File: config.mk
export PLATFORM = asap7
export DESIGN_NAME = avalon_arbiter_rr
export DESIGN_NICKNAME = d
export VERILOG_FILES = /design/src/rtl/avalon_arbiter_rr.sv
export SDC_FILE = /design/constraint.sdc
export NUM_CORES = 1
export LEC_CHECK = 0
export ABC_AREA = 1
export ABC_CLOCK_PERIOD_IN_PS = 360
export BUFFER_PORTS_ARGS = -buffer_cell BUFx4_ASAP7_75t_R
export CAP_MARGIN = 20
export CORE_MARGIN = 1
export CORE_UTILIZATION = 40
export CORNER = BC
export CTS_CLUSTER_DIAMETER = 25
export DETAILED_ROUTE_END_ITERATION = 8
export PLACE_DENSITY = 0.69
export SLEW_MARGIN = 15
export SYNTH_ARGS = -nofsm -noshare
export SYNTH_HDL_FRONTEND = slang
export SYNTH_SLANG_ARGS = --single-unit
File: constraint.sdc
# times in ps, capacitances in fF
create_clock -name ipClk -period 360 [get_ports ipClk]
set_clock_uncertainty 10 [all_clocks]
set_input_delay 0 -clock ipClk [delete_from_list [all_inputs] [get_ports ipClk]]
set_output_delay 0 -clock ipClk [all_outputs]
set_load 5 [all_outputs]
File: src/rtl/avalon_arbiter_rr.sv
// rtl/avalon_arbiter_rr.sv - N-master Avalon-MM arbiter: round-robin grants, write-burst hold, read routing FIFO
// Define AVALON_ARBITER_FIXED_PRIORITY_EN to make the lowest-index requester always win.
module avalon_arbiter_rr #(
  parameter int Width         = 32,
  parameter int AddressWidth  = 32,
  parameter int Masters       = 4,
  parameter int ResponseDepth = 8
) (
  input  logic                             ipClk,
  input  logic                             ipReset,
  output logic [Masters-1:0]               opMaster_WaitRequest,
  input  logic [Masters*AddressWidth-1:0]  ipMaster_Address,
  input  logic [Masters*Width/8-1:0]       ipMaster_ByteEnable,
  input  logic [Masters*8-1:0]             ipMaster_BurstCount,
  input  logic [Masters*Width-1:0]         ipMaster_WriteData,
  input  logic [Masters-1:0]               ipMaster_Write,
  input  logic [Masters-1:0]               ipMaster_Read,
  output logic [Width-1:0]                 opMaster_ReadData,
  output logic [Masters-1:0]               opMaster_ReadValid,
  input  logic                             ipAvalon_WaitRequest,
  output logic [AddressWidth-1:0]          opAvalon_Address,
  output logic [Width/8-1:0]               opAvalon_ByteEnable,
  output logic [7:0]                       opAvalon_BurstCount,
  output logic [Width-1:0]                 opAvalon_WriteData,
  output logic                             opAvalon_Write,
  output logic                             opAvalon_Read,
  input  logic [Width-1:0]                 ipAvalon_ReadData,
  input  logic                             ipAvalon_ReadValid,
  output logic                             opError
);
  localparam int GW = $clog2(Masters);
  localparam int PW = $clog2(ResponseDepth);
  localparam int BW = Width / 8;

  typedef enum logic [1:0] {IDLE, GRANT, WBURST} state_t;

  state_t        state_q, state_d;
  logic [GW-1:0] grant_q, grant_d, last_q, last_d;
  logic [7:0]    wlen_q, wlen_d, wbeat_q, wbeat_d;
  logic [Masters-1:0] req;
  logic [GW-1:0] pick;
  logic          found;
`ifndef AVALON_ARBITER_FIXED_PRIORITY_EN
  logic [GW:0]   cand;
`endif

  logic [GW-1:0] fid_q  [ResponseDepth];
  logic [7:0]    flen_q [ResponseDepth];
  logic [PW-1:0] rd_q, wr_q;
  logic [PW:0]   cnt_q;
  logic [7:0]    hbeat_q;
  logic          err_q;
  logic          fifo_empty, fifo_full, push, pop, can_push;
  logic [7:0]    g_bc, g_len;
  logic          g_wr, g_rd;

  assign req = ipMaster_Read | ipMaster_Write;

  always_comb begin
    pick  = '0;
    found = 1'b0;
`ifdef AVALON_ARBITER_FIXED_PRIORITY_EN
    for (int k = Masters - 1; k >= 0; k--) begin
      if (req[k]) begin
        pick  = GW'(k);
        found = 1'b1;
      end
    end
`else
    cand = '0;
    // Walk the ring starting just after the previous winner.
    for (int k = 1; k <= Masters; k++) begin
      cand = {1'b0, last_q} + (GW+1)'(k);
      if (int'(cand) >= Masters) cand = cand - (GW+1)'(Masters);
      if (!found && req[cand[GW-1:0]]) begin
        pick  = cand[GW-1:0];
        found = 1'b1;
      end
    end
`endif
  end

  assign g_bc  = ipMaster_BurstCount[grant_q*8 +: 8];
  assign g_len = (g_bc == 8'd0) ? 8'd1 : g_bc;
  assign g_wr  = ipMaster_Write[grant_q];
  assign g_rd  = ipMaster_Read[grant_q];

  assign opAvalon_Address    = ipMaster_Address[grant_q*AddressWidth +: AddressWidth];
  assign opAvalon_ByteEnable = ipMaster_ByteEnable[grant_q*BW +: BW];
  assign opAvalon_BurstCount = g_bc;
  assign opAvalon_WriteData  = ipMaster_WriteData[grant_q*Width +: Width];

  assign fifo_empty = (cnt_q == '0);
  assign fifo_full  = (cnt_q == (PW+1)'(ResponseDepth));
  assign pop        = ipAvalon_ReadValid && !fifo_empty && (hbeat_q + 8'd1 == flen_q[rd_q]);
  // A full FIFO can still take a new read in the cycle its head retires.
  assign can_push   = !fifo_full || pop;

  always_comb begin
    state_d              = state_q;
    grant_d              = grant_q;
    last_d               = last_q;
    wlen_d               = wlen_q;
    wbeat_d              = wbeat_q;
    opMaster_WaitRequest = '1;
    opAvalon_Write       = 1'b0;
    opAvalon_Read        = 1'b0;
    push                 = 1'b0;
    case (state_q)
      IDLE: begin
        if (found) begin
          grant_d = pick;
          last_d  = pick;
          state_d = GRANT;
        end
      end
      GRANT: begin
        if (g_wr) begin
          opAvalon_Write                = 1'b1;
          opMaster_WaitRequest[grant_q] = ipAvalon_WaitRequest;
          if (!ipAvalon_WaitRequest) begin
            if (g_len == 8'd1) begin
              state_d = IDLE;
            end else begin
              wlen_d  = g_len;
              wbeat_d = 8'd1;
              state_d = WBURST;
            end
          end
        end else if (g_rd) begin
          opAvalon_Read                 = can_push;
          opMaster_WaitRequest[grant_q] = ipAvalon_WaitRequest | !can_push;
          if (can_push && !ipAvalon_WaitRequest) begin
            push    = 1'b1;
            state_d = IDLE;
          end
        end else begin
          state_d = IDLE;
        end
      end
      WBURST: begin
        opAvalon_Write                = g_wr;
        opMaster_WaitRequest[grant_q] = ipAvalon_WaitRequest;
        if (g_wr && !ipAvalon_WaitRequest) begin
          wbeat_d = wbeat_q + 8'd1;
          if (wbeat_q + 8'd1 == wlen_q) state_d = IDLE;
        end
      end
      default: state_d = IDLE;
    endcase
  end

  assign opMaster_ReadData = ipAvalon_ReadData;

  always_comb begin
    opMaster_ReadValid = '0;
    if (ipAvalon_ReadValid && !fifo_empty) opMaster_ReadValid[fid_q[rd_q]] = 1'b1;
  end

  always_ff @(posedge ipClk) begin
    if (push) begin
      fid_q[wr_q]  <= grant_q;
      flen_q[wr_q] <= g_len;
    end
  end

  always_ff @(posedge ipClk or posedge ipReset) begin
    if (ipReset) begin
      state_q <= IDLE;
      grant_q <= '0;
      last_q  <= GW'(Masters - 1);
      wlen_q  <= '0;
      wbeat_q <= '0;
      rd_q    <= '0;
      wr_q    <= '0;
      cnt_q   <= '0;
      hbeat_q <= '0;
      err_q   <= 1'b0;
    end else begin
      state_q <= state_d;
      grant_q <= grant_d;
      last_q  <= last_d;
      wlen_q  <= wlen_d;
      wbeat_q <= wbeat_d;
      if (push) wr_q <= wr_q + PW'(1);
      if (pop) begin
        rd_q    <= rd_q + PW'(1);
        hbeat_q <= '0;
      end else if (ipAvalon_ReadValid && !fifo_empty) begin
        hbeat_q <= hbeat_q + 8'd1;
      end
      if (push && !pop)      cnt_q <= cnt_q + (PW+1)'(1);
      else if (pop && !push) cnt_q <= cnt_q - (PW+1)'(1);
      if (ipAvalon_ReadValid && fifo_empty) err_q <= 1'b1;
    end
  end

  assign opError = err_q;
endmodule

File: asap7_excerpts/config.mk
# From asap7/config.mk (excerpt)
# The design's config.mk overrides what is set with ?=.
export DONT_USE_CELLS          = *x1p*_ASAP7* *xp*_ASAP7*
export DONT_USE_CELLS          += SDF* ICG*
export IO_PLACER_H             ?= M4
export IO_PLACER_V             ?= M5
export PLACE_DENSITY ?= 0.60
export MIN_ROUTING_LAYER       ?= M2
export MIN_CLK_ROUTING_LAYER   ?= M4
export MAX_ROUTING_LAYER       ?= M7
File: asap7_excerpts/tech.lef
# From asap7/lef/asap7_tech_1x_201209.lef (excerpt)
LAYER M2
  TYPE ROUTING ;
  DIRECTION HORIZONTAL ;
  WIDTH 0.018 ;
  PITCH 0.045 0.036 ;
END M2
LAYER M3
  TYPE ROUTING ;
  DIRECTION VERTICAL ;
  PITCH 0.036 ;
  WIDTH 0.018 ;
END M3
LAYER M4
  TYPE ROUTING ;
  DIRECTION HORIZONTAL ;
  PITCH 0.048 ;
  WIDTH 0.024 ;
END M4
LAYER M5
  TYPE ROUTING ;
  DIRECTION VERTICAL ;
  PITCH 0.048 ;
  WIDTH 0.024 ;
END M5
LAYER M6
  TYPE ROUTING ;
  DIRECTION HORIZONTAL ;
  PITCH 0.064 ;
  WIDTH 0.032 ;
END M6
LAYER M7
  TYPE ROUTING ;
  DIRECTION VERTICAL ;
  PITCH 0.064 ;
  WIDTH 0.032 ;
  TYPE ROUTING ;
  DIRECTION VERTICAL ;
END M7
# From asap7/lef/asap7sc7p5t_28_R_1x_220121a.lef (excerpt)
SITE asap7sc7p5t
  CLASS CORE ;
  SIZE 0.054 BY 0.270 ;
END asap7sc7p5t
File: asap7_excerpts/setRC.tcl
# From asap7/setRC.tcl (excerpt)
# kohm/um and fF/um, for estimates until the routed wires are extracted.
set_layer_rc -layer M2 -resistance 4.62311E-02 -capacitance 1.84542E-01
set_layer_rc -layer M3 -resistance 3.63251E-02 -capacitance 1.53955E-01
set_layer_rc -layer M4 -resistance 2.03083E-02 -capacitance 1.89434E-01
set_layer_rc -layer M5 -resistance 1.93005E-02 -capacitance 1.71593E-01
set_layer_rc -layer M6 -resistance 1.18619E-02 -capacitance 1.76146E-01
set_layer_rc -layer M7 -resistance 1.25311E-02 -capacitance 1.47030E-01
set_wire_rc -signal -resistance 3.23151E-02 -capacitance 1.73323E-01
set_wire_rc -clock -resistance 5.13971E-02 -capacitance 1.44549E-01
File: asap7_excerpts/cells.lib
/* Parts of the Liberty data used for synthesis and timing (excerpt, values as in the source).
   Cells: for some kinds of gate, the type with the most total area after synthesis. Some cells of
   the worst setup path after synthesis are included. Some of that path's arcs have their delay
   table, with only the index points near the path's slews and loads. Where several tables fit an
   arc's edges, the slowest sets its delay; tables that set no delay on this path are left out.
   Further tables are examples, with their first few index points only. Units and nominal
   conditions, the same in each file, are given once. Other cells, attributes and tables are
   omitted. */
/* asap7/lib/NLDM/asap7sc7p5t_AO_RVT_FF_nldm_211120.lib.gz */
library (asap7sc7p5t_AO_RVT_FF_nldm_211120) {
  delay_model : table_lookup;
  capacitive_load_unit (1,ff);
  leakage_power_unit : "1pW";
  time_unit : "1ps";
  voltage_unit : "1V";
  input_threshold_pct_fall : 50;
  input_threshold_pct_rise : 50;
  nom_temperature : 0;
  nom_voltage : 0.77;
  output_threshold_pct_fall : 50;
  output_threshold_pct_rise : 50;
  slew_lower_threshold_pct_fall : 10;
  slew_lower_threshold_pct_rise : 10;
  slew_upper_threshold_pct_fall : 90;
  slew_upper_threshold_pct_rise : 90;
  operating_conditions (PVT_0P77V_0C) {
    process : 1;
    temperature : 0;
    voltage : 0.77;
  }
  lu_table_template (delay_template_7x7_x1) {
    variable_1 : input_net_transition;
    variable_2 : total_output_net_capacitance;
  }
  cell (AO221x1_ASAP7_75t_R) {
    area : 0.1458;
    leakage_power () {
      value : 77.6341;
    }
    pin (Y) {
      direction : output;
      function : "(A1 * A2) + (B1 * B2) + (C)";
    }
    pin (A1) {
      direction : input;
      capacitance : 0.524398;
      rise_capacitance : 0.51688;
      fall_capacitance : 0.524398;
    }
    pin (A2) {
      direction : input;
      capacitance : 0.490212;
      rise_capacitance : 0.487368;
      fall_capacitance : 0.490212;
    }
    pin (B1) {
      direction : input;
      capacitance : 0.570435;
      rise_capacitance : 0.570421;
      fall_capacitance : 0.570435;
    }
    pin (B2) {
      direction : input;
      capacitance : 0.537586;
      rise_capacitance : 0.537586;
      fall_capacitance : 0.532511;
    }
    pin (C) {
      direction : input;
      capacitance : 0.534412;
      rise_capacitance : 0.526688;
      fall_capacitance : 0.534412;
    }
  }
  cell (AO22x1_ASAP7_75t_R) {
    area : 0.13122;
    pin (Y) {
      direction : output;
      function : "(A1 * A2) + (B1 * B2)";
      timing () {
        related_pin : "A1";
        timing_sense : positive_unate;
        timing_type : combinational;
        when : "(A2 * !B1 * B2)";
        cell_fall (delay_template_7x7_x1) {
          index_1 ("10, 20");
          index_2 ("0.72, 1.44, 2.88");
          values ( \
            "19.461, 21.8363, 25.8367", \
            "21.8103, 24.1771, 28.1651" \
          );
        }
      }
    }
    pin (A1) {
      direction : input;
      capacitance : 0.415121;
      rise_capacitance : 0.415121;
      fall_capacitance : 0.414887;
    }
    pin (A2) {
      direction : input;
      capacitance : 0.451093;
      rise_capacitance : 0.445555;
      fall_capacitance : 0.451093;
    }
    pin (B1) {
      direction : input;
      capacitance : 0.439486;
      rise_capacitance : 0.439486;
      fall_capacitance : 0.434294;
    }
    pin (B2) {
      direction : input;
      capacitance : 0.466129;
      rise_capacitance : 0.466129;
      fall_capacitance : 0.465552;
    }
  }
}
/* asap7/lib/NLDM/asap7sc7p5t_INVBUF_RVT_FF_nldm_220122.lib.gz */
library (asap7sc7p5t_INVBUF_RVT_FF_nldm_211120) {
  lu_table_template (delay_template_7x7_x1) {
    variable_1 : input_net_transition;
    variable_2 : total_output_net_capacitance;
  }
  cell (BUFx2_ASAP7_75t_R) {
    area : 0.0729;
    leakage_power () {
      value : 86.9786;
    }
    pin (Y) {
      direction : output;
      function : "A";
    }
    pin (A) {
      direction : input;
      capacitance : 0.577042;
      rise_capacitance : 0.577042;
      fall_capacitance : 0.576706;
    }
  }
  cell (BUFx3_ASAP7_75t_R) {
    area : 0.08748;
    pin (Y) {
      direction : output;
      function : "A";
      timing () {
        related_pin : "A";
        timing_sense : positive_unate;
        timing_type : combinational;
        cell_rise (delay_template_7x7_x1) {
          index_1 ("10, 20");
          index_2 ("2.88, 5.76");
          values ( \
            "14.7776, 17.6644", \
            "17.495, 20.3944" \
          );
        }
      }
    }
    pin (A) {
      direction : input;
      capacitance : 0.693513;
      rise_capacitance : 0.693366;
      fall_capacitance : 0.693513;
    }
  }
}
/* asap7/lib/NLDM/asap7sc7p5t_OA_RVT_FF_nldm_211120.lib.gz */
library (asap7sc7p5t_OA_RVT_FF_nldm_211120) {
  lu_table_template (delay_template_7x7_x1) {
    variable_1 : input_net_transition;
    variable_2 : total_output_net_capacitance;
  }
  power_lut_template (power_template_7x7_x1) {
    variable_1 : input_transition_time;
    variable_2 : total_output_net_capacitance;
  }
  cell (OAI21x1_ASAP7_75t_R) {
    area : 0.11664;
    leakage_power () {
      value : 91.5746;
    }
    pin (Y) {
      direction : output;
      function : "(!A1 * !A2) + (!B)";
      timing () {
        related_pin : "B";
        timing_sense : negative_unate;
        timing_type : combinational;
        when : "(!A1 * A2)";
        cell_rise (delay_template_7x7_x1) {
          index_1 ("10, 20");
          index_2 ("0.72, 1.44");
          values ( \
            "5.77036, 7.0775", \
            "7.50921, 9.28714" \
          );
        }
      }
      internal_power () {
        related_pin : "B";
        when : "(!A1 * A2)";
        rise_power (power_template_7x7_x1) {
          index_1 ("5, 10, 20");
          index_2 ("0.72, 1.44");
          values ( \
            "0.448331, 0.457", \
            "0.437945, 0.443176", \
            "0.438069, 0.442039" \
          );
        }
      }
    }
    pin (A1) {
      direction : input;
      capacitance : 1.23921;
      rise_capacitance : 1.23921;
      fall_capacitance : 1.22492;
    }
    pin (A2) {
      direction : input;
      capacitance : 1.07892;
      rise_capacitance : 1.07761;
      fall_capacitance : 1.07892;
    }
    pin (B) {
      direction : input;
      capacitance : 1.37889;
      rise_capacitance : 1.37827;
      fall_capacitance : 1.37889;
    }
  }
}
/* asap7/lib/NLDM/asap7sc7p5t_SIMPLE_RVT_FF_nldm_211120.lib.gz */
library (asap7sc7p5t_SIMPLE_RVT_FF_nldm_250407) {
  lu_table_template (delay_template_7x7) {
    variable_1 : input_net_transition;
    variable_2 : total_output_net_capacitance;
  }
  cell (AND2x2_ASAP7_75t_R) {
    area : 0.08748;
    pin (Y) {
      direction : output;
      function : "(A * B)";
      timing () {
        related_pin : "A";
        timing_sense : positive_unate;
        timing_type : combinational;
        cell_rise (delay_template_7x7) {
          index_1 ("20, 40");
          index_2 ("1.44, 2.88");
          values ( \
            "17.3846, 19.9057", \
            "19.8962, 22.4671" \
          );
        }
      }
    }
    pin (A) {
      direction : input;
      capacitance : 0.565527;
      rise_capacitance : 0.565527;
      fall_capacitance : 0.554236;
    }
    pin (B) {
      direction : input;
      capacitance : 0.577011;
      rise_capacitance : 0.576139;
      fall_capacitance : 0.577011;
    }
  }
  cell (FAx1_ASAP7_75t_R) {
    area : 0.20412;
    pin (CON) {
      direction : output;
      function : "(!A * !B) + (!A * !CI) + (!B * !CI)";
      timing () {
        related_pin : "CI";
        timing_sense : negative_unate;
        timing_type : combinational;
        when : "(A * !B)";
        cell_fall (delay_template_7x7) {
          index_1 ("5, 10, 20");
          index_2 ("0.72, 1.44");
          values ( \
            "10.9892, 14.0294", \
            "12.4386, 15.5025", \
            "15.3452, 18.5059" \
          );
        }
      }
    }
    pin (SN) {
      direction : output;
      function : "(A * B * !CI) + (A * !B * CI) + (!A * B * CI) + (!A * !B * !CI)";
    }
    pin (A) {
      direction : input;
      capacitance : 2.04328;
      rise_capacitance : 2.04328;
      fall_capacitance : 2.0414;
    }
    pin (B) {
      direction : input;
      capacitance : 2.24198;
      rise_capacitance : 2.23871;
      fall_capacitance : 2.24198;
    }
    pin (CI) {
      direction : input;
      capacitance : 1.65129;
      rise_capacitance : 1.64904;
      fall_capacitance : 1.65129;
    }
  }
}
/* asap7/lib/NLDM/asap7sc7p5t_SEQ_RVT_FF_nldm_220123.lib */
library (asap7sc7p5t_SEQ_RVT_FF_nldm_220123) {
  power_lut_template (passive_power_template_7x1) {
    variable_1 : input_transition_time;
  }
  cell (DFFHQNx1_ASAP7_75t_R) {
    area : 0.2916;
    leakage_power () {
      value : 150.698;
    }
    pin (QN) {
      direction : output;
      function : "IQN";
    }
    pin (CLK) {
      direction : input;
      capacitance : 0.52201;
      rise_capacitance : 0.517449;
      fall_capacitance : 0.52201;
      internal_power () {
        when : "(!D * !QN)";
        fall_power (passive_power_template_7x1) {
          index_1 ("5, 10");
          values ( \
            "0.729938, 0.724046" \
          );
        }
      }
    }
    pin (D) {
      direction : input;
      capacitance : 0.62135;
      rise_capacitance : 0.62135;
      fall_capacitance : 0.619256;
    }
    ff (IQN,IQNN) {
      clocked_on : "CLK";
      next_state : "!D";
    }
  }
}
# Use of the excerpt's cells after synthesis
synth_cell_usage:
  columns: ["lib_cell", "count", "area_um2"]
  rows:
  - ["DFFHQNx1", 80, 23.328]
  - ["OAI21x1", 196, 22.861]
  - ["AO221x1", 80, 11.664]
  - ["AO22x1", 80, 10.498]
  - ["BUFx2", 100, 7.290]
  - ["AND2x2", 24, 2.100]
  - ["BUFx3", 8, 0.700]
  - ["FAx1", 1, 0.204]
  - ["other types (34)", 536, 60.274]
  - ["all cells", 1105, 138.918]

# Slew, load and delay along the worst setup path after synthesis
# No wires, ideal clock.
synth_path_start:
  kind: "reg2reg"
  launch_clk_at_ps: 0.0
synth_arcs:
  columns: ["lib_cell", "arc", "edge_in_out", "input_transition_ps", "load_cap_fF", "cell_delay_ps"]
  rows:
  - ["DFFASRHQNx1", "CLK->QN", "rise->fall", 0.0, 3.46, 47.2]
  - ["BUFx3", "A->Y", "fall->fall", 29.6, 11.60, 28.4]
  - ["AND2x2", "B->Y", "fall->fall", 22.5, 3.77, 22.8]
  - ["BUFx2", "A->Y", "fall->fall", 13.0, 5.47, 21.6]
  - ["AO22x1", "A1->Y", "fall->fall", 16.6, 2.18, 25.4]
  - ["NOR2x1", "B->Y", "fall->rise", 15.1, 2.77, 14.5]
  - ["AND2x2", "A->Y", "rise->rise", 20.8, 1.77, 18.1]
  - ["AND2x4", "B->Y", "rise->rise", 9.6, 7.92, 19.5]
  - ["AND4x1", "C->Y", "rise->rise", 15.7, 0.69, 22.7]
  - ["BUFx3", "A->Y", "rise->rise", 10.5, 4.92, 17.0]
  - ["FAx1", "CI->CON", "rise->fall", 13.1, 0.68, 13.2]
  - ["INVx1", "A->Y", "fall->rise", 24.0, 2.32, 15.3]
  - ["NAND2x1", "A->Y", "rise->fall", 19.4, 1.38, 9.3]
  - ["OAI21x1", "B->Y", "fall->rise", 13.2, 0.92, 6.7]
  - ["XOR2x2", "A->Y", "rise->rise", 14.1, 0.62, 24.5]
synth_path_end:
  t_arrival_ps: 306.2
  required_time_ps: 335.3
  path_slack_ps: 29.1

==> impl_metrics.json <==
{
  "run_status": "finished, final reports clean",
  "die-height_um": 20.6,
  "finalSetupTns_ps": 0,
  "crit_required_ps": 350,
  "synth.distinct_cells": 42,
  "final_core_util": 0.565,
  "setup_violations": 0,
  "cts_root_buffer": "BUFx4",
  "slowest_stage": "DFFASRHQNx1",
  "slew_violations": 0,
  "ios": 467,
  "critPathMostFrequentCell": "NAND2x1",
  "portBuffers": 402,
  "leakage_nw": 115,
  "synth_cells": 1105,
  "path_clk_slew_ps": 14,
  "fin_cells": 1722,
  "worst-path-buf-inv": 3,
  "drtPass1Iterations": 5,
  "combPwrFrac": 0.688,
  "finalHoldViolCount": 0,
  "fp.coreArea_um2": 341,
  "syn_area_per_cell_um2": 0.126,
  "postRouteWirelength_um": 5380,
  "htree_num_levels": 4,
  "rows": 68,
  "yosysWarnings": 1,
  "finalCritPeriodShare": 0.997,
  "nets": 1922,
  "grt_pass1_vias": 11849,
  "seqPwrFrac": 0.191,
  "grt_max_degree": 79,
  "cp_slowest_stage_delay_ps": 54,
  "antenna_cells": 0,
  "dp_slack_ps": -1.11,
  "crit_path_max_fanout": 5,
  "ir_drop_v": 0.00719,
  "critPathLaunchType": "flip-flop",
  "grt_pass1_wl_um": 7580,
  "crit_arrival_ps": 349,
  "intPower_mw": 2.77,
  "final_cell_mix": "BUFx4 (399), OAI21x1 (196), INVx1 (141)",
  "clock_power_share": 0.121,
  "cts_buffer_depth": 2,
  "path_cells": "BUFx3 > BUFx6f > NAND2x1 > AOI21x1 > OAI21x1 > AOI21x1 > NOR2x1 > NAND2x1 > NOR2x1 > NAND3x2 > NAND2x1 > AO21x2 > NAND3x1 > BUFx6f",
  "die-width_um": 20.6,
  "drive_gt1_frac": 0.422,
  "rsz0062_at_grt": "yes",
  "slew-limit-headroom": 0.396,
  "ys.flop_type": "DFFHQNx1",
  "ant_nets": 0,
  "grt-ovfl-total": 0,
  "track_usage": 0.148,
  "die_area_um2": 426,
  "crit_path_end_kind": "primary output",
  "syn_to_final_growth_pct": 38.8,
  "gp_congestion": 0.690,
  "routed_via_density": 7.53,
  "powerDensity_mw_per_mm2": 27500,
  "period_needed_ps": 359,
  "total_power_mw": 5.29,
  "switching_power_mw": 2.53,
  "dr_total_vias": 12966,
  "synth.ff_latch_count": 121,
  "cts_buffers": 17,
  "critical_path.top_delay_family": "simple AND/OR/NAND/NOR gates",
  "dp_hpwl_um": 4350,
  "dp_cells": 1587,
  "cap_violations": 0,
  "worst_pin_slew_ps": 193,
  "synth_area_um2": 139,
  "swShare": 0.477,
  "cts_tree": "built",
  "worstSetupPathType": "reg2out",
  "async_reset_ff_frac": 0.339,
  "hold_path_class": "in2reg",
  "drt_drc_violations_left": 0,
  "drtIter0Drc": 347,
  "yosysSeqAreaShare": 0.280,
  "layout_setup_ws_ps": 1.05,
  "layout_commonest_cell": "BUFx4",
  "start_util": 0.407,
  "clkLatencyLatePin_ps": 63,
  "numClockSinks": 121,
  "max_freq_mhz": 2790,
  "wire_per_inst_um": 3.12
}
-- final timing paths --
check | from | endpoint | slack [ps] | depth (start not counted)
hold / removal | ipMaster_BurstCount[10] | wlen_q[2] | 2 | 5
setup reg to reg | rd_q[0] | flen_q[2][3] | 5 | 16
min in group asynchronous | ipReset | last_q[0] | 5 | 7
setup / recovery | rd_q[0] | opMaster_WaitRequest[0] | 1 | 14
max in group asynchronous | ipReset | cnt_q[0] | 280 | 8
hold reg to reg | flen_q[4][6] | flen_q[4][6] | 33 | 3
-- repair_timing --
item | CTS | global route
pin swaps | 3 | 13
gates cloned | 2 | 4
setup buffers | 4 | 9
hold endpoints to repair | 77 | 1
gates resized for setup | 10 | 28
setup endpoints to repair | 47 | 87
hold buffers | 83 | 1
-- routing by layer --
metal	routed length, um	track usage	up-vias
M3	2400	0.276	1183
M2	1840	0.312	6771
M6	0	0	0
M7	0	0	-
M1	-	-	4700
M5	319	0.0531	0
M4	819	0.0894	312
-- registers in the layout (all words and copies together), names as in the netlist --
| signal | cells |
|---|---|
| rd_q | 3 |
| fid_q | 16 |
| wr_q | 3 |
| last_q | 2 |
| wbeat_q | 8 |
| grant_q | 2 |
| cnt_q | 4 |
| opError | 1 |
| hbeat_q | 8 |
| state_q | 2 |
| wlen_q | 8 |
| flen_q | 64 |
-- Yosys cell counts, types with 2 or more instances --
master | n | area [um^2]
NOR3x1 | 4 | 0.642
BUFx3 | 8 | 0.700
NAND2x2 | 11 | 1.60
AOI21x1 | 39 | 4.55
DFFHQNx1 | 80 | 23.3
NOR2x2 | 3 | 0.437
DFFASRHQNx1 | 41 | 15.5
AND2x2 | 24 | 2.10
BUFx4f | 6 | 0.700
AOI22x1 | 3 | 0.437
AO22x1 | 80 | 10.5
NOR2x1 | 81 | 7.09
NAND2x1 | 65 | 5.69
BUFx2 | 100 | 7.29
XOR2x2 | 23 | 3.69
AOI211x1 | 4 | 0.700
INVx1 | 143 | 6.25
OR4x1 | 3 | 0.306
AND3x1 | 12 | 1.05
NAND3x2 | 2 | 0.583
OAI21x1 | 196 | 22.9
NAND3x1 | 12 | 1.92
BUFx6f | 10 | 1.46
OA21x2 | 21 | 2.14
AO21x1 | 34 | 2.97
XNOR2x2 | 5 | 0.802
AO221x1 | 80 | 11.7
-- worst reg2reg max path, stage by stage, from the launching register on --
cell,delay [ps]
DFFASRHQNx1,54
BUFx3,25
BUFx6f,20
NAND2x1,11
AOI21x1,11
OAI21x1,13
AOI21x1,14
NOR2x1,13
NAND2x1,13
NOR2x1,15
NAND3x2,17
BUFx3,19
AOI21x1,23
NAND3x2,22
BUFx6f,26
OAI21x1,25
OAI21x1,9
-- kinds of logic after synthesis --
| family | after synthesis | synth area share |
|---|---|---|
| and+or+nand+nor | 222 | 0.158 |
| adders and majority gates | 1 | 0.00147 |
| buffers and inverters | 271 | 0.122 |
| AOI/OAI and AO/OA | 461 | 0.406 |
| DFF | 121 | 0.280 |
| other | 1 | 0.000315 |
| xor gates and xnor gates | 28 | 0.0323 |
-- stage by stage --
stage | area [um^2] | hold WS [ps]
floorplan | 141 | -7.66
global placement | 178 | -9.90
detailed placement | 178 | -9.90
CTS | 191 | 0.583
global route | 193 | 0.321
finish | 193 | 1.60
-- power by group through the flow --
stage | combinational [mW] | clock (mW) | sequential (mW)
after floorplan | 2.68 | 0 | 0.986
after global placement | 3.40 | 0 | 1.02
after detailed placement | 3.41 | 0 | 1.02
after CTS | 3.54 | 0.643 | 1.01
after global routing | 3.75 | 0.661 | 1.02
final | 3.64 | 0.641 | 1.01
-- final cells by class --
cell class / count / area (um^2)
multi-input cells: 713 / 83.4
clock buffers: 24 / 5.10
repair buffers: 531 / 52.3
well taps: 136 / 3.97
flip-flops and latches: 121 / 38.9
fillers: 1813 / 148
inverters: 146 / 6.58
tie cells: 41 / 1.79
repair inverters: 2 / 0.219
clock inverters: 8 / 0.642
Note: power is estimated with default switching activity, not from simulation.
